This design was run with modified .lib files in place of the original ASAP7 PDK's. Gate delays, capacitances and power were changed (see the excerpt below), so these are not the results of the original ASAP7. The PDK's .lef, .gds and wire RC files are unchanged.

[config.mk]
export PLATFORM = asap7
export DESIGN_NAME = noc_credit_rx_buffer
export DESIGN_NICKNAME = d
export VERILOG_FILES = /design/src/rtl/noc_pkg.sv /design/src/rtl/noc_rx_fifo.sv /design/src/rtl/noc_credit_rx_buffer.sv
export SDC_FILE = /design/constraint.sdc
export NUM_CORES = 1
export LEC_CHECK = 0
export ABC_CLOCK_PERIOD_IN_PS = 420
export BUFFER_PORTS_ARGS = -buffer_cell BUFx4_ASAP7_75t_R
export CAP_MARGIN = 25
export CORE_ASPECT_RATIO = 1.1
export CORE_MARGIN = 1
export CORE_UTILIZATION = 45
export CORNER = TC
export DETAILED_ROUTE_END_ITERATION = 10
export GPL_TIMING_DRIVEN = 0
export HOLD_SLACK_MARGIN = 10.0
export PLACE_DENSITY = 0.65
export REMOVE_ABC_BUFFERS = 1
export SYNTH_ARGS = -nofsm -noshare
export SYNTH_HDL_FRONTEND = slang
export SYNTH_HIERARCHICAL = 1
export SYNTH_MINIMUM_KEEP_SIZE = 0
export SYNTH_SLANG_ARGS = --single-unit
export TC_NLDM_LIB_FILES = /design/modified/asap7sc7p5t_AO_RVT_TT_nldm_211120.lib /design/modified/asap7sc7p5t_INVBUF_RVT_TT_nldm_220122.lib /design/modified/asap7sc7p5t_OA_RVT_TT_nldm_211120.lib /design/modified/asap7sc7p5t_SIMPLE_RVT_TT_nldm_211120.lib /design/modified/asap7sc7p5t_SEQ_RVT_TT_nldm_220123.lib
[constraint.sdc]
# times in ps, capacitances in fF
create_clock -name clk -period 420 [get_ports clk]
set_input_delay 84 -clock clk [delete_from_list [all_inputs] [get_ports clk]]
set_output_delay 84 -clock clk [all_outputs]
set_load 5 [all_outputs]
[src/rtl/noc_pkg.sv]
// Shared NoC link types and defaults; the sender-side credit counter uses the same
// NOC_BUF_DEPTH as its initial credit count so credits always match receive storage.
package noc_pkg;

  localparam int NOC_FLIT_W    = 32;
  localparam int NOC_BUF_DEPTH = 4;

  typedef logic [NOC_FLIT_W-1:0] flit_t;

  // True when depth is a power of two, which lets pointers wrap by natural overflow.
  function automatic bit depth_is_pow2(input int depth);
    return (depth >= 2) && ((depth & (depth - 1)) == 0);
  endfunction

endpackage

[src/rtl/noc_rx_fifo.sv]
// Receive flit storage: first-word fall-through FIFO, write visible one cycle after push.
// No internal backpressure; caller qualifies push, and pop on empty or push on full without pop is ignored.
module noc_rx_fifo
  import noc_pkg::*;
#(
  parameter int  FLIT_W    = NOC_FLIT_W,
  parameter int  BUF_DEPTH = NOC_BUF_DEPTH,
  localparam int CNT_W     = $clog2(BUF_DEPTH + 1),
  localparam int PTR_W     = $clog2(BUF_DEPTH)
) (
  input  logic              clk,
  input  logic              rst,
  input  logic              push,
  input  logic [FLIT_W-1:0] wdata,
  input  logic              pop,
  output logic [FLIT_W-1:0] head,
  output logic [CNT_W-1:0]  count,
  output logic              full,
  output logic              empty
);

  logic [FLIT_W-1:0] mem [BUF_DEPTH];
  logic [PTR_W-1:0]  rd_ptr;
  logic [PTR_W-1:0]  wr_ptr;
  logic              do_push;
  logic              do_pop;

  assign empty = (count == '0);
  assign full  = (count == CNT_W'(BUF_DEPTH));

  // A full buffer still accepts a write when the head leaves in the same cycle.
  assign do_pop  = pop & ~empty;
  assign do_push = push & (~full | do_pop);

  assign head = mem[rd_ptr];

  // Storage is intentionally not reset; contents are only meaningful below count.
  always_ff @(posedge clk) begin
    if (do_push) begin
      mem[wr_ptr] <= wdata;
    end
  end

  always_ff @(posedge clk) begin
    if (rst) begin
      rd_ptr <= '0;
      wr_ptr <= '0;
      count  <= '0;
    end else begin
      if (do_push) begin
        wr_ptr <= wr_ptr + PTR_W'(1);
      end
      if (do_pop) begin
        rd_ptr <= rd_ptr + PTR_W'(1);
      end
      case ({do_push, do_pop})
        2'b10:   count <= count + CNT_W'(1);
        2'b01:   count <= count - CNT_W'(1);
        default: count <= count;
      endcase
    end
  end

endmodule

[src/rtl/noc_credit_rx_buffer.sv]
// NoC credit-link receiver: buffers flits (1-cycle latency), returns one registered credit per dequeue.
// No upstream ready (credit-guaranteed); overflow writes are dropped, flagged only when NOC_RX_ERR_EN is defined.
module noc_credit_rx_buffer
  import noc_pkg::*;
#(
  parameter int  FLIT_W    = NOC_FLIT_W,
  parameter int  BUF_DEPTH = NOC_BUF_DEPTH,
  localparam int CNT_W     = $clog2(BUF_DEPTH + 1)
) (
  input  logic              clk,
  input  logic              rst,
  input  logic              flit_valid_i,
  input  logic [FLIT_W-1:0] flit_data_i,
  output logic              flit_valid_o,
  output logic [FLIT_W-1:0] flit_data_o,
  input  logic              flit_ready_i,
  output logic              credit_o,
  output logic [CNT_W-1:0]  occupancy_o,
  output logic              overflow_err_o
);

  logic             pop;
  logic             push;
  logic             full;
  logic             empty;
  logic             credit_q;
  logic [CNT_W-1:0] count;

  assign flit_valid_o = ~empty;
  assign pop          = flit_valid_o & flit_ready_i;
  assign push         = flit_valid_i & (~full | pop);

  noc_rx_fifo #(
    .FLIT_W    (FLIT_W),
    .BUF_DEPTH (BUF_DEPTH)
  ) u_fifo (
    .clk   (clk),
    .rst   (rst),
    .push  (push),
    .wdata (flit_data_i),
    .pop   (pop),
    .head  (flit_data_o),
    .count (count),
    .full  (full),
    .empty (empty)
  );

  assign occupancy_o = count;

  // Reset dominates, so flits discarded by reset never return credits.
  always_ff @(posedge clk) begin
    if (rst) begin
      credit_q <= 1'b0;
    end else begin
      credit_q <= pop;
    end
  end

  assign credit_o = credit_q;

`ifdef NOC_RX_ERR_EN
  logic overflow;
  logic err_q;

  assign overflow = flit_valid_i & full & ~pop;

  always_ff @(posedge clk) begin
    if (rst) begin
      err_q <= 1'b0;
    end else if (overflow) begin
      err_q <= 1'b1;
    end
  end

  assign overflow_err_o = err_q;
`else
  assign overflow_err_o = 1'b0;
`endif

endmodule

[asap7_excerpts/config.mk]
# Excerpt of asap7/config.mk
# The design's config.mk overrides what is set with ?=.
export DONT_USE_CELLS          = *x1p*_ASAP7* *xp*_ASAP7*
export DONT_USE_CELLS          += SDF* ICG*
export IO_PLACER_H             ?= M4
export IO_PLACER_V             ?= M5
export PLACE_DENSITY ?= 0.60
export MIN_ROUTING_LAYER       ?= M2
export MIN_CLK_ROUTING_LAYER   ?= M4
export MAX_ROUTING_LAYER       ?= M7
[asap7_excerpts/tech.lef]
# Excerpt of asap7/lef/asap7_tech_1x_201209.lef
LAYER M1
  TYPE ROUTING ;
  DIRECTION VERTICAL ;
  PITCH 0.036 ;
  WIDTH 0.018 ;
END M1
LAYER M2
  TYPE ROUTING ;
  DIRECTION HORIZONTAL ;
  WIDTH 0.018 ;
  PITCH 0.045 0.036 ;
END M2
LAYER M3
  TYPE ROUTING ;
  DIRECTION VERTICAL ;
  PITCH 0.036 ;
  WIDTH 0.018 ;
END M3
LAYER M4
  TYPE ROUTING ;
  DIRECTION HORIZONTAL ;
  PITCH 0.048 ;
  WIDTH 0.024 ;
END M4
LAYER M5
  TYPE ROUTING ;
  DIRECTION VERTICAL ;
  PITCH 0.048 ;
  WIDTH 0.024 ;
END M5
LAYER M6
  TYPE ROUTING ;
  DIRECTION HORIZONTAL ;
  PITCH 0.064 ;
  WIDTH 0.032 ;
END M6
LAYER M7
  TYPE ROUTING ;
  DIRECTION VERTICAL ;
  PITCH 0.064 ;
  WIDTH 0.032 ;
  TYPE ROUTING ;
  DIRECTION VERTICAL ;
END M7
# Excerpt of asap7/lef/asap7sc7p5t_28_R_1x_220121a.lef
SITE asap7sc7p5t
  CLASS CORE ;
  SIZE 0.054 BY 0.270 ;
END asap7sc7p5t
[asap7_excerpts/setRC.tcl]
# Excerpt of asap7/setRC.tcl
# kohm/um and fF/um, for estimates until the routed wires are extracted.
set_layer_rc -layer M2 -resistance 4.62311E-02 -capacitance 1.84542E-01
set_layer_rc -layer M3 -resistance 3.63251E-02 -capacitance 1.53955E-01
set_layer_rc -layer M4 -resistance 2.03083E-02 -capacitance 1.89434E-01
set_layer_rc -layer M5 -resistance 1.93005E-02 -capacitance 1.71593E-01
set_layer_rc -layer M6 -resistance 1.18619E-02 -capacitance 1.76146E-01
set_layer_rc -layer M7 -resistance 1.25311E-02 -capacitance 1.47030E-01
set_wire_rc -signal -resistance 3.23151E-02 -capacitance 1.73323E-01
set_wire_rc -clock -resistance 5.13971E-02 -capacitance 1.44549E-01
[asap7_excerpts/modified/cells.lib]
/* modified .lib: these are not the original PDK's values */
/* Excerpt of the modified library that the flow read. It holds, for a selection of cell families,
   the type with the most instances after synthesis of run 1. Some cells of the worst setup path
   after synthesis of run 1 are included. Delay tables are given for some arcs of that path, cut to
   the rows and columns near its slews and loads. Further tables are examples, with their first few
   index points only. All files have the units and conditions of the first. Other cells, attributes
   and tables are omitted. */
/* /design/modified/asap7sc7p5t_AO_RVT_TT_nldm_211120.lib (modified) */
library (asap7sc7p5t_AO_RVT_TT_nldm_211120) {
  delay_model : table_lookup;
  capacitive_load_unit (1,ff);
  leakage_power_unit : "1pW";
  time_unit : "1ps";
  voltage_unit : "1V";
  nom_voltage : 0.7;
  lu_table_template (delay_template_7x7_x1) {
    variable_1 : input_net_transition;
    variable_2 : total_output_net_capacitance;
  }
  power_lut_template (power_template_7x7_x1) {
    variable_1 : input_transition_time;
    variable_2 : total_output_net_capacitance;
  }
  cell (AO21x1_ASAP7_75t_R) {
    area : 0.08748;
    leakage_power () {
      value : 82.5064;
    }
    pin (Y) {
      direction : output;
      function : "(A1 * A2) + (B)";
      timing () {
        related_pin : "A1";
        timing_sense : positive_unate;
        timing_type : combinational;
        cell_rise (delay_template_7x7_x1) {
          index_1 ("5, 10, 20");
          index_2 ("0.72, 1.44");
          values ( \
            "20.1942, 24.1578", \
            "21.536, 25.4977", \
            "24.0008, 27.9667" \
          );
        }
      }
      internal_power () {
        related_pin : "B";
        when : "(!A1 * !A2)";
        rise_power (power_template_7x7_x1) {
          index_1 ("5, 10");
          index_2 ("0.72, 1.44, 2.88");
          values ( \
            "0.173844, 0.180817, 0.186525", \
            "0.166689, 0.173268, 0.179186" \
          );
        }
      }
    }
    pin (A1) {
      direction : input;
      capacitance : 0.583826;
      rise_capacitance : 0.583826;
      fall_capacitance : 0.574853;
    }
    pin (A2) {
      direction : input;
      capacitance : 0.598521;
      rise_capacitance : 0.598521;
      fall_capacitance : 0.59809;
    }
    pin (B) {
      direction : input;
      capacitance : 0.599274;
      rise_capacitance : 0.592735;
      fall_capacitance : 0.599274;
    }
  }
}
/* /design/modified/asap7sc7p5t_INVBUF_RVT_TT_nldm_220122.lib (modified) */
library (asap7sc7p5t_INVBUF_RVT_TT_nldm_211120) {
  lu_table_template (delay_template_7x7_x1) {
    variable_1 : input_net_transition;
    variable_2 : total_output_net_capacitance;
  }
  power_lut_template (power_template_7x7_x1) {
    variable_1 : input_transition_time;
    variable_2 : total_output_net_capacitance;
  }
  cell (BUFx2_ASAP7_75t_R) {
    area : 0.0729;
    leakage_power () {
      value : 99.591;
    }
    pin (Y) {
      direction : output;
      function : "A";
    }
    pin (A) {
      direction : input;
      capacitance : 0.598392;
      rise_capacitance : 0.598392;
      fall_capacitance : 0.598338;
    }
  }
  cell (BUFx3_ASAP7_75t_R) {
    area : 0.08748;
    pin (Y) {
      direction : output;
      function : "A";
      timing () {
        related_pin : "A";
        timing_sense : positive_unate;
        timing_type : combinational;
        cell_rise (delay_template_7x7_x1) {
          index_1 ("20, 40, 80");
          index_2 ("2.88, 5.76");
          values ( \
            "17.078, 20.2207", \
            "21.0517, 24.2471", \
            "26.4436, 29.6686" \
          );
        }
      }
    }
    pin (A) {
      direction : input;
      capacitance : 0.705141;
      rise_capacitance : 0.705141;
      fall_capacitance : 0.705114;
    }
  }
  cell (INVx1_ASAP7_75t_R) {
    area : 0.04374;
    leakage_power () {
      value : 35.2996;
    }
    pin (Y) {
      direction : output;
      function : "!A";
      internal_power () {
        related_pin : "A";
        rise_power (power_template_7x7_x1) {
          index_1 ("5, 10, 20");
          index_2 ("0.72, 1.44");
          values ( \
            "0.222484, 0.228305", \
            "0.212714, 0.218206", \
            "0.209288, 0.212759" \
          );
        }
      }
    }
    pin (A) {
      direction : input;
      capacitance : 0.551736;
      rise_capacitance : 0.551736;
      fall_capacitance : 0.551486;
    }
  }
  cell (INVx4_ASAP7_75t_R) {
    area : 0.08748;
    pin (Y) {
      direction : output;
      function : "!A";
      timing () {
        related_pin : "A";
        timing_sense : negative_unate;
        timing_type : combinational;
        cell_rise (delay_template_7x7_x1) {
          index_1 ("10, 20, 40");
          index_2 ("2.88, 5.76, 11.52");
          values ( \
            "8.95748, 12.0938, 18.242", \
            "11.9215, 15.9961, 22.4299", \
            "16.0116, 21.621, 29.9906" \
          );
        }
      }
    }
    pin (A) {
      direction : input;
      capacitance : 2.07944;
      rise_capacitance : 2.07913;
      fall_capacitance : 2.07944;
    }
  }
}
/* /design/modified/asap7sc7p5t_OA_RVT_TT_nldm_211120.lib (modified) */
library (asap7sc7p5t_OA_RVT_TT_nldm_211120) {
  lu_table_template (delay_template_7x7_x1) {
    variable_1 : input_net_transition;
    variable_2 : total_output_net_capacitance;
  }
  cell (OA21x2_ASAP7_75t_R) {
    area : 0.10206;
    leakage_power () {
      value : 74.6852;
    }
    pin (Y) {
      direction : output;
      function : "(A1 * B) + (A2 * B)";
      timing () {
        related_pin : "A2";
        timing_sense : positive_unate;
        timing_type : combinational;
        cell_rise (delay_template_7x7_x1) {
          index_1 ("10, 20");
          index_2 ("1.44, 2.88");
          values ( \
            "29.2053, 34.0915", \
            "33.3584, 38.2892" \
          );
        }
      }
    }
    pin (A1) {
      direction : input;
      capacitance : 0.52695;
      rise_capacitance : 0.519788;
      fall_capacitance : 0.52695;
    }
    pin (A2) {
      direction : input;
      capacitance : 0.555646;
      rise_capacitance : 0.554728;
      fall_capacitance : 0.555646;
    }
    pin (B) {
      direction : input;
      capacitance : 0.544021;
      rise_capacitance : 0.544021;
      fall_capacitance : 0.536855;
    }
  }
}
/* /design/modified/asap7sc7p5t_SIMPLE_RVT_TT_nldm_211120.lib (modified) */
library (asap7sc7p5t_SIMPLE_RVT_TT_nldm_211120) {
  lu_table_template (delay_template_7x7_x1) {
    variable_1 : input_net_transition;
    variable_2 : total_output_net_capacitance;
  }
  cell (AND2x4_ASAP7_75t_R) {
    area : 0.1458;
    pin (Y) {
      direction : output;
      function : "(A * B)";
      timing () {
        related_pin : "A";
        timing_sense : positive_unate;
        timing_type : combinational;
        cell_rise (delay_template_7x7_x1) {
          index_1 ("10, 20");
          index_2 ("2.88, 5.76");
          values ( \
            "21.6915, 25.5437", \
            "24.1174, 27.9544" \
          );
        }
      }
    }
    pin (A) {
      direction : input;
      capacitance : 0.879625;
      rise_capacitance : 0.879625;
      fall_capacitance : 0.86012;
    }
    pin (B) {
      direction : input;
      capacitance : 0.848319;
      rise_capacitance : 0.847487;
      fall_capacitance : 0.848319;
    }
  }
  cell (AND3x1_ASAP7_75t_R) {
    area : 0.08748;
    leakage_power () {
      value : 72.5472;
    }
    pin (Y) {
      direction : output;
      function : "(A * B * C)";
    }
    pin (A) {
      direction : input;
      capacitance : 0.507189;
      rise_capacitance : 0.506628;
      fall_capacitance : 0.507189;
    }
    pin (B) {
      direction : input;
      capacitance : 0.475593;
      rise_capacitance : 0.475593;
      fall_capacitance : 0.465347;
    }
    pin (C) {
      direction : input;
      capacitance : 0.474969;
      rise_capacitance : 0.474969;
      fall_capacitance : 0.463778;
    }
  }
  cell (NAND2x1_ASAP7_75t_R) {
    area : 0.08748;
    leakage_power () {
      value : 62.0401;
    }
    pin (Y) {
      direction : output;
      function : "(!A) + (!B)";
      timing () {
        related_pin : "A";
        timing_sense : negative_unate;
        timing_type : combinational;
        cell_rise (delay_template_7x7_x1) {
          index_1 ("5, 10");
          index_2 ("0.72, 1.44, 2.88");
          values ( \
            "8.71676, 11.2067, 16.0632", \
            "10.1577, 12.7294, 17.5696" \
          );
        }
      }
    }
    pin (A) {
      direction : input;
      capacitance : 0.821852;
      rise_capacitance : 0.821852;
      fall_capacitance : 0.791796;
    }
    pin (B) {
      direction : input;
      capacitance : 0.821975;
      rise_capacitance : 0.82074;
      fall_capacitance : 0.821975;
    }
  }
  cell (NOR2x1_ASAP7_75t_R) {
    area : 0.08748;
    leakage_power () {
      value : 62.3677;
    }
    pin (Y) {
      direction : output;
      function : "(!A * !B)";
      timing () {
        related_pin : "B";
        timing_sense : negative_unate;
        timing_type : combinational;
        cell_rise (delay_template_7x7_x1) {
          index_1 ("20, 40");
          index_2 ("2.88, 5.76");
          values ( \
            "24.8665, 37.8312", \
            "32.0397, 45.3644" \
          );
        }
      }
    }
    pin (A) {
      direction : input;
      capacitance : 0.921251;
      rise_capacitance : 0.886644;
      fall_capacitance : 0.921251;
    }
    pin (B) {
      direction : input;
      capacitance : 0.935806;
      rise_capacitance : 0.935806;
      fall_capacitance : 0.933533;
    }
  }
  cell (OR3x1_ASAP7_75t_R) {
    area : 0.08748;
    leakage_power () {
      value : 61.2476;
    }
    pin (Y) {
      direction : output;
      function : "(A) + (B) + (C)";
      timing () {
        related_pin : "C";
        timing_sense : positive_unate;
        timing_type : combinational;
        cell_fall (delay_template_7x7_x1) {
          index_1 ("10, 20");
          index_2 ("2.88, 5.76");
          values ( \
            "41.7107, 52.7942", \
            "43.9343, 55.054" \
          );
        }
      }
    }
    pin (A) {
      direction : input;
      capacitance : 0.656575;
      rise_capacitance : 0.656575;
      fall_capacitance : 0.654247;
    }
    pin (B) {
      direction : input;
      capacitance : 0.613899;
      rise_capacitance : 0.601335;
      fall_capacitance : 0.613899;
    }
    pin (C) {
      direction : input;
      capacitance : 0.614216;
      rise_capacitance : 0.60048;
      fall_capacitance : 0.614216;
    }
  }
  cell (TIELOx1_ASAP7_75t_R) {
    area : 0.04374;
    leakage_power () {
      value : 0.761571;
    }
    pin (L) {
      direction : output;
      function : "0";
    }
  }
  cell (XOR2x2_ASAP7_75t_R) {
    area : 0.16038;
    leakage_power () {
      value : 88.5391;
    }
    pin (Y) {
      direction : output;
      function : "(A * !B) + (!A * B)";
      timing () {
        related_pin : "A";
        timing_sense : positive_unate;
        timing_type : combinational;
        when : "!B";
        cell_rise (delay_template_7x7_x1) {
          index_1 ("5, 10");
          index_2 ("1.44, 2.88");
          values ( \
            "19.0378, 22.2665", \
            "20.0348, 23.2613" \
          );
        }
      }
    }
    pin (A) {
      direction : input;
      capacitance : 0.90242;
      rise_capacitance : 0.822364;
      fall_capacitance : 0.90242;
    }
    pin (B) {
      direction : input;
      capacitance : 0.95259;
      rise_capacitance : 0.95259;
      fall_capacitance : 0.94505;
    }
  }
}
/* /design/modified/asap7sc7p5t_SEQ_RVT_TT_nldm_220123.lib (modified) */
library (asap7sc7p5t_SEQ_RVT_TT_nldm_220123) {
  lu_table_template (delay_template_7x7) {
    variable_1 : input_net_transition;
    variable_2 : total_output_net_capacitance;
  }
  power_lut_template (passive_power_template_7x1) {
    variable_1 : input_transition_time;
  }
  cell (DFFHQNx1_ASAP7_75t_R) {
    area : 0.2916;
    leakage_power () {
      value : 117.166;
    }
    pin (QN) {
      direction : output;
      function : "IQN";
      timing () {
        related_pin : "CLK";
        timing_sense : non_unate;
        timing_type : rising_edge;
        cell_fall (delay_template_7x7) {
          index_1 ("5, 10");
          index_2 ("2.88, 5.76, 11.52");
          values ( \
            "48.9243, 59.2381, 76.3623", \
            "50.367, 60.6811, 77.8011" \
          );
        }
      }
    }
    pin (CLK) {
      direction : input;
      capacitance : 0.588673;
      rise_capacitance : 0.588339;
      fall_capacitance : 0.588673;
      internal_power () {
        when : "(!D * !QN)";
        fall_power (passive_power_template_7x1) {
          index_1 ("5, 10, 20");
          values ( \
            "0.614006, 0.610333, 0.604021" \
          );
        }
      }
    }
    pin (D) {
      direction : input;
      capacitance : 0.692939;
      rise_capacitance : 0.692939;
      fall_capacitance : 0.689075;
    }
    ff (IQN,IQNN) {
      clocked_on : "CLK";
      next_state : "!D";
    }
  }
}
Results with the modified .lib:
# --- Use of the excerpt's cells after synthesis of run 1 ---
synth_cell_usage:
  columns: ["cell", "count", "area_um2"]
  rows:
  - ["AO21x1", 163, 14.259]
  - ["DFFHQNx1", 138, 40.241]
  - ["INVx1", 105, 4.593]
  - ["BUFx2", 45, 3.280]
  - ["AND3x1", 44, 3.849]
  - ["OR3x1", 37, 3.237]
  - ["OA21x2", 34, 3.470]
  - ["NOR2x1", 34, 2.974]
  - ["NAND2x1", 33, 2.887]
  - ["BUFx3", 13, 1.137]
  - ["XOR2x2", 3, 0.481]
  - ["AND2x4", 2, 0.292]
  - ["INVx4", 2, 0.175]
  - ["TIELOx1", 1, 0.044]
  - ["types not in the excerpt (16)", 121, 13.997]
  - ["total", 775, 94.916]

# --- Slew, load and delay along the worst setup path after synthesis of run 1 ---
# No wires, ideal clock.
synth_launch:
  path_type: "register to register"
  launch_clock_arrival_ps: 0.0
synth_arcs:
  columns: ["cell", "pins", "edges", "input_slew_ps", "fanout", "load_fF", "arc_delay_ps", "out_arrival_ps"]
  rows:
  - ["DFFHQNx1", "CLK to QN", "rise to fall", 0.0, 7, 4.63, 53.8, 53.8]
  - ["AND3x1", "B to Y", "fall to fall", 38.2, 1, 0.60, 25.6, 79.4]
  - ["BUFx2", "A to Y", "fall to fall", 8.9, 3, 3.60, 18.1, 97.5]
  - ["INVx4", "A to Y", "fall to rise", 12.5, 3, 6.39, 13.7, 111.2]
  - ["AND2x4", "A to Y", "rise to rise", 18.2, 8, 5.53, 27.2, 138.4]
  - ["OA21x2", "A2 to Y", "rise to rise", 18.5, 5, 2.58, 36.6, 175.1]
  - ["INVx1", "A to Y", "rise to fall", 22.7, 3, 1.79, 16.3, 191.4]
  - ["OR3x1", "C to Y", "fall to fall", 18.4, 6, 3.96, 47.7, 239.1]
  - ["NOR2x1", "B to Y", "fall to rise", 35.8, 5, 3.22, 32.1, 271.2]
  - ["BUFx3", "A to Y", "rise to rise", 42.5, 10, 5.55, 24.3, 295.6]
  - ["OA21x2", "A2 to Y", "rise to rise", 15.8, 1, 0.69, 29.1, 324.6]
synth_capture:
  arrival_time_ps: 324.6
  required_ps: 403.1
  slack_ps: 78.5

Results with the modified .lib:
==> flow_metrics.py, run 1 <==
metrics = {
    "route": {
        "vias_per_cell": 7.21,
        "drt-initial-drc-count": 160,
        "drc": 0,
        "vias": 6882,
        "antenna_left": 0,
        "dr.pass1.iters": 4,
        "wirelength_um": 2100,
        "wl_per_cell_um": 2.19,
    },
    "logic_synthesis": {
        "yosysWarnings": 33,
        "synth-main-ff-cell": "DFFHQNx1",
        "syn_avg_cell_area_um2": 0.122,
        "synth_cell_types": 30,
        "yosys.area.top_type_share_pct": 42.4,
        "synth_most_common_cell": "AO21x1",
        "synthesis.area_um2": 94.9,
        "synth_seq_cells": 138,
        "yosysSeqAreaShare_pct": 42.4,
        "postSynthCellCount": 775,
        "synth_top_area_cell": "DFFHQNx1",
        "synth_area_leaders": "DFFHQNx1 (42%), AO21x1 (15%), AOI21x1 (8.0%), INVx1 (4.8%), AND3x1 (4.1%)",
        "synth_common_cells": "AO21x1 (163), DFFHQNx1 (138), INVx1 (105), AOI21x1 (65), BUFx2 (45)",
        "async_flop_share_pct": 0,
    },
    "setup_path": {
        "crit_family": "compound AO/OA/AOI/OAI gates",
        "critPathBufInv": 2,
        "crit_path_cell_trace": "INVx4 -> OA211x2 -> AO21x1 -> BUFx4",
        "path_class": "flop to primary output",
        "worstPathRequired_ps": 336,
        "cp.arrival_ps": 329,
        "crit_slowest_cell": "DFFHQNx3",
        "worstSetupEndpointType": "primary output",
        "slowest_delay_ps": 81,
        "worstSetupStartpointType": "flop",
        "crit_fanout": 32,
    },
    "placement": {
        "placed_cells": 915,
        "post_dp_cell_area_um2": 104,
        "hpwl_um": 1260,
        "gp_congestion": 0.534,
        "port_buffers": 72,
    },
    "floorplan": {
        "dieArea_um2": 273,
        "coreArea_um2": 208,
        "fp-row-count": 56,
        "start_util_pct": 45.6,
        "die_x_um": 15.8,
        "die_h_um": 17.2,
        "io_pins": 74,
    },
    "sta": {
        "setup_viol": 0,
        "rsz0062_at_grt": "no",
        "hold_violations": 0,
        "skew_ps": 3.60,
        "maxSlewViolCount": 0,
        "worst_pin_slew_ps": 178,
        "min_period_ps": 413,
        "fmax_mhz": 2420,
        "fin_crit_sh_pct": 98.3,
        "relSlewSlack_pct": 44.2,
    },
    "global_route": {
        "grt_pass1_wl_um": 3280,
        "grt_start_max_net_pins": 54,
        "grt_pass1_vias": 6766,
        "grt_remaining_overflow": 0,
        "grt_use_total_pct": 9.48,
    },
    "power_and_ir_drop": {
        "power.density_mw_per_mm2": 14800,
        "total_power_mw": 1.63,
        "peakVddDrop_mv": 4.06,
        "p_leak_nw": 62.6,
    },
    "layout": {
        "drive_above_1_share_pct": 26.3,
        "nNetsFinal": 866,
        "antenna_cells": 0,
        "fin_area_um2": 110,
        "fill_cells": 1097,
        "syn_to_final_growth_pct": 16.0,
        "stdcell_count": 955,
    },
    "clocking": {
        "root_buffer": "BUFx4",
        "htreeDepth": 4,
        "postCtsHoldBufs": 0,
        "cts_tree": "done",
        "clockBufferDepth": 2,
        "clock-sinks": 138,
        "cts_buffers": 17,
        "clkTransAtPathRegs_ps": 12,
        "clock_latency_ps": 63,
    },
    "hold_path": {
        "hold_path.class": "input pin to flop",
    },
    "outcome": {
        "status": "finished clean",
    },
    "run": {
        "drv_cap": 0,
    },
}
[state kept, by name (all words and copies together) (netlist names), named ones only]
name           count
u_fifo/rd_ptr      2
u_fifo/mem       128
u_fifo/count       3
u_fifo/wr_ptr      2
credit_o           1
[power by group]
part           total, mW  switching [mW]  internal (mW)
clock network      0.470           0.188          0.282
logic              0.465           0.166          0.299
registers          0.689          0.0697          0.620
total               1.63           0.423           1.20
[cell usage in the layout (no fill, tap or decap), drive strengths merged]
cell     instances
OA21            34
AND3            44
INV            121
AND4             3
NOR2            34
CKINVDC          1
OR5              1
OR3             38
AO21           163
XOR2             3
OA211           32
OA33             1
AND2             6
NAND2           35
OAI21            1
NAND3            1
BUF            117
DFFHQN         138
TIELO            1
AOI21           65
OR4              3
OR2              1
[final cells by class]
cell class,count,area [um2],share of cell area (%)
multi-input cells,465,45.1,40.9
inverters,110,5.00,4.54
clock inverters,12,1.39,1.26
well taps,112,3.27,2.97
clock buffers,20,3.63,3.30
repair buffers,97,11.4,10.4
tie cells,1,0.0437,0.0397
flip-flops and latches,138,40.3,36.6
[stage by stage]
stage	util [%]	worst slack (ps)	TNS, ps	hold WS (ps)
3_3_place_gp	48.2	-531	-63132	64.8
4_1_cts	52.8	8.84	0	36.3
2_1_floorplan	-	-379	-43382	62.9
5_1_grt	52.9	1.09	0	34.5
3_5_place_dp	49.9	-176	-15134	66.2
6_report	52.9	7.28	0	38.0
[worst paths after layout]
path	start	to	slack (ps)	depth (start not counted)
setup reg to reg	u_fifo/count[1]$_SDFFE_PP0P_	u_fifo/mem[3][15]$_DFFE_PP_	9	9
hold / removal	rst	u_fifo/wr_ptr[1]$_SDFFE_PP0P_	38	2
hold reg to reg	u_fifo/rd_ptr[0]$_SDFFE_PP0P_	flop	65	2
setup / recovery	flop	flit_data_o[24]	7	4
[worst register-to-register path, stage delays in order, from the launching register on]
cell and delay, ps:
DFFHQNx2 68, AND3x1 42, INVx4 14, AND2x4 27, OA21x2 36, INVx1 23
OR3x4 79, NOR2x2 49, BUFx6f 25, OA21x2 35
[what timing repair did]
action                     CTS  global route
setup endpoints to repair  129            80
gates resized for setup     11             3
setup buffers                4             1
gates cloned                 3             0
pin swaps                    4             1
[cells by family (layout without fill, tap and decap cells)]
group / after synthesis / count (layout) / share of synthesized area (%)
buf+inv: 174 / 239 / 10.8
simple gates: 163 / 166 / 15.4
other cells: 1 / 1 / 0.0461
xor+xnor: 3 / 3 / 0.507
flops: 138 / 138 / 42.4
compound gates: 296 / 296 / 30.9
[routing by layer]
layer  wire, um  GRT usage (%)
M6            0              0
M5           65           2.75
M4          188           2.76
M7            1              0
M2          787           20.7
M3         1050           19.8
Power figures use the tool's default switching activity.
==> inputs of run 2 (changes only) <==
ABC_AREA = 1   (was unset)
PLACE_DENSITY = unset   (was 0.65)
SLEW_MARGIN = 0   (was unset)
Results with the modified .lib:
==> flow_metrics.py, run 2 <==
metrics = {
    "floorplan": {
        "die_h_um": 19.0,
        "start_util_pct": 45.8,
        "io_pins": 74,
        "dieArea_um2": 331,
        "fp-row-count": 62,
        "coreArea_um2": 258,
        "die_x_um": 17.4,
    },
    "global_route": {
        "grt_remaining_overflow": 0,
        "grt_pass1_vias": 6393,
        "grt_pass1_wl_um": 3110,
        "grt_start_max_net_pins": 45,
        "grt_use_total_pct": 7.41,
    },
    "logic_synthesis": {
        "synth_most_common_cell": "NAND2x1",
        "yosys.area.top_type_share_pct": 34.1,
        "synth_common_cells": "NAND2x1 (225), NAND2x2 (208), INVx1 (139), DFFHQNx1 (138), AO21x1 (96)",
        "synth_cell_types": 25,
        "postSynthCellCount": 924,
        "synth_area_leaders": "DFFHQNx1 (34%), NAND2x2 (26%), NAND2x1 (17%), AO21x1 (7.1%), INVx1 (5.1%)",
        "synth_top_area_cell": "DFFHQNx1",
        "yosysSeqAreaShare_pct": 34.1,
        "synthesis.area_um2": 118,
        "async_flop_share_pct": 0,
        "synth-main-ff-cell": "DFFHQNx1",
        "synth_seq_cells": 138,
        "syn_avg_cell_area_um2": 0.128,
        "yosysWarnings": 33,
    },
    "power_and_ir_drop": {
        "p_sw_share_pct": 30.5,
        "combPwrFrac_pct": 41.5,
        "seq_power_share_pct": 35.4,
        "power.density_mw_per_mm2": 15600,
        "p_leak_nw": 71.5,
        "cell_internal_pwr_mw": 1.42,
        "switchingPower_mw": 0.625,
        "peakVddDrop_mv": 4.10,
        "p_clk_share_pct": 23.1,
    },
    "clocking": {
        "root_buffer": "BUFx4",
        "clkTransAtPathRegs_ps": 12,
        "clockBufferDepth": 2,
        "postCtsHoldBufs": 0,
        "cts_buffers": 17,
        "clock_latency_ps": 64,
        "clock-sinks": 138,
        "cts_tree": "done",
        "htreeDepth": 4,
    },
    "setup_path": {
        "r2r_start": "u_fifo/count[1]$_SDFFE_PP0P_",
        "path_class": "flop to primary output",
        "setup.worst_path.end": "flit_data_o[5]",
        "r2r_slack_ps": 22,
        "worstSetupStartpointType": "flop",
        "crit_slowest_cell": "DFFHQNx2",
        "r2r_end": "u_fifo/mem[1][28]$_DFFE_PP_",
        "slowest_delay_ps": 93,
        "worstSetupEndpointType": "primary output",
        "ff2ff_path_depth": 14,
        "crit_fanout": 24,
        "worstPathRequired_ps": 336,
        "crit_path_cell_trace": "BUFx16f -> BUFx16f -> AO21x1 -> AO21x1 -> NAND2x1 -> BUFx4",
        "cp.arrival_ps": 323,
    },
    "sta": {
        "worst_pin_slew_ps": 204,
        "maxSlewViolCount": 0,
        "hold_violations": 0,
        "min_period_ps": 407,
        "fmax_mhz": 2460,
        "relSlewSlack_pct": 36.2,
        "setup_viol": 0,
        "skew_ps": 4.27,
        "fin_crit_sh_pct": 96.9,
    },
    "route": {
        "vias": 6636,
        "antenna_left": 0,
        "drt-initial-drc-count": 76,
        "dr.pass1.iters": 3,
        "wirelength_um": 1950,
        "drc": 0,
        "wl_per_cell_um": 1.74,
        "vias_per_cell": 5.95,
    },
    "hold_path": {
        "hold_path.class": "input pin to flop",
    },
    "layout": {
        "fin_area_um2": 132,
        "mostFrequentLayoutCell": "NAND2x1",
        "antenna_cells": 0,
        "regMostFlops": "u_fifo/mem",
        "fin_util_pct": 51.1,
        "final_cell_mix": "NAND2x1 (227), NAND2x2 (208), INVx1 (138)",
        "largest_reg_flops": 128,
        "top_regs": "u_fifo/mem (128), u_fifo/count (3)",
        "drive_above_1_share_pct": 34.4,
        "nNetsFinal": 1016,
        "syn_to_final_growth_pct": 11.5,
    },
    "placement": {
        "post_dp_cell_area_um2": 125,
        "hpwl_um": 1140,
        "port_buffers": 72,
        "gp_congestion": 0.504,
    },
    "outcome": {
        "status": "finished clean",
    },
    "run": {
        "drv_cap": 0,
    },
}
[run 2: timing repair]
action / in CTS / in global routing
gates cloned: 1 / 3
setup endpoints to repair: 160 / 100
setup buffers: 2 / 0
resized for setup: 20 / 3
pin swaps: 2 / 1
hold endpoints to repair: 0 / 0
[run 2: how the worst min path moves through the flow]
stage                                 from                            to  slack [ps]  cells after the start
2_1_floorplan   u_fifo/mem[1][0]$_DFFE_PP_    u_fifo/mem[1][0]$_DFFE_PP_          55                      3
3_3_place_gp   u_fifo/mem[1][31]$_DFFE_PP_   u_fifo/mem[1][31]$_DFFE_PP_          56                      3
3_5_place_dp    u_fifo/mem[3][0]$_DFFE_PP_    u_fifo/mem[3][0]$_DFFE_PP_          57                      3
4_1_cts                                rst  u_fifo/count[1]$_SDFFE_PP0P_          37                      2
5_1_grt                                rst  u_fifo/count[1]$_SDFFE_PP0P_          37                      2
6_report                               rst  u_fifo/count[1]$_SDFFE_PP0P_          39                      2
[run 2: logic make-up (layout without fill, tap and decap cells)]
logic type / Yosys count / count (layout) / synth area share, %
and+or+nand+nor: 452 / 456 / 44.3
buffers and inverters: 198 / 262 / 10.5
DFF: 138 / 138 / 34.1
AOI/OAI and AO/OA: 132 / 132 / 10.7
xor gates and xnor gates: 3 / 3 / 0.408
other: 1 / 1 / 0.0370
[run 2: critical path, delay by kind of cell (launching register included)]
kind                   cells  cell delay [ps]
flip-flops                 1               93
buffers and inverters      3               77
AO/OA/AOI/OAI              2               62
AND/OR/NAND/NOR            1               10
[run 2: power groups by stage]
stage	clock, mW	combinational [mW]	sequential (mW)
after global placement	0	0.850	0.742
after CTS	0.478	0.857	0.727
after floorplan	0	0.707	0.734
after global routing	0.490	0.886	0.733
after detailed placement	0	0.845	0.742
final	0.473	0.850	0.726
[run 2: stage by stage]
step	worst slack [ps]	hold WS [ps]	std cells	setup TNS, ps	power (mW)
2_1_floorplan	-214	55.1	879	-6908	1.44
3_3_place_gp	-406	56.2	1075	-18619	1.59
3_5_place_dp	-76.9	56.8	1079	-7239	1.59
4_1_cts	-20.2	37.4	1113	-602	2.06
5_1_grt	-1.31	36.8	1116	-3.35	2.11
6_report	12.9	39.3	1116	0	2.05
[run 2: area by class of cell]
class / instances / area (um2)
Fill cell: 1366 / 126
Sequential cell: 138 / 40.3
Multi-Input combinational cell: 591 / 65.8
Tap cell: 124 / 3.62
Clock buffer: 19 / 3.60
Clock inverter: 12 / 1.39
Inverter: 153 / 7.92
Tie cell: 1 / 0.0437
Timing Repair Buffer: 78 / 8.98
[run 2: metal layers]
metal  global-route usage [%]  wire [um]  vias to the layer above
M1                          -          -                     2839
M2                       17.3        853                     3553
M3                       14.5        930                      183
M4                       2.15        104                       61
M5                       2.25         56                        0
M6                          0          0                        0
M7                          0          0                        -
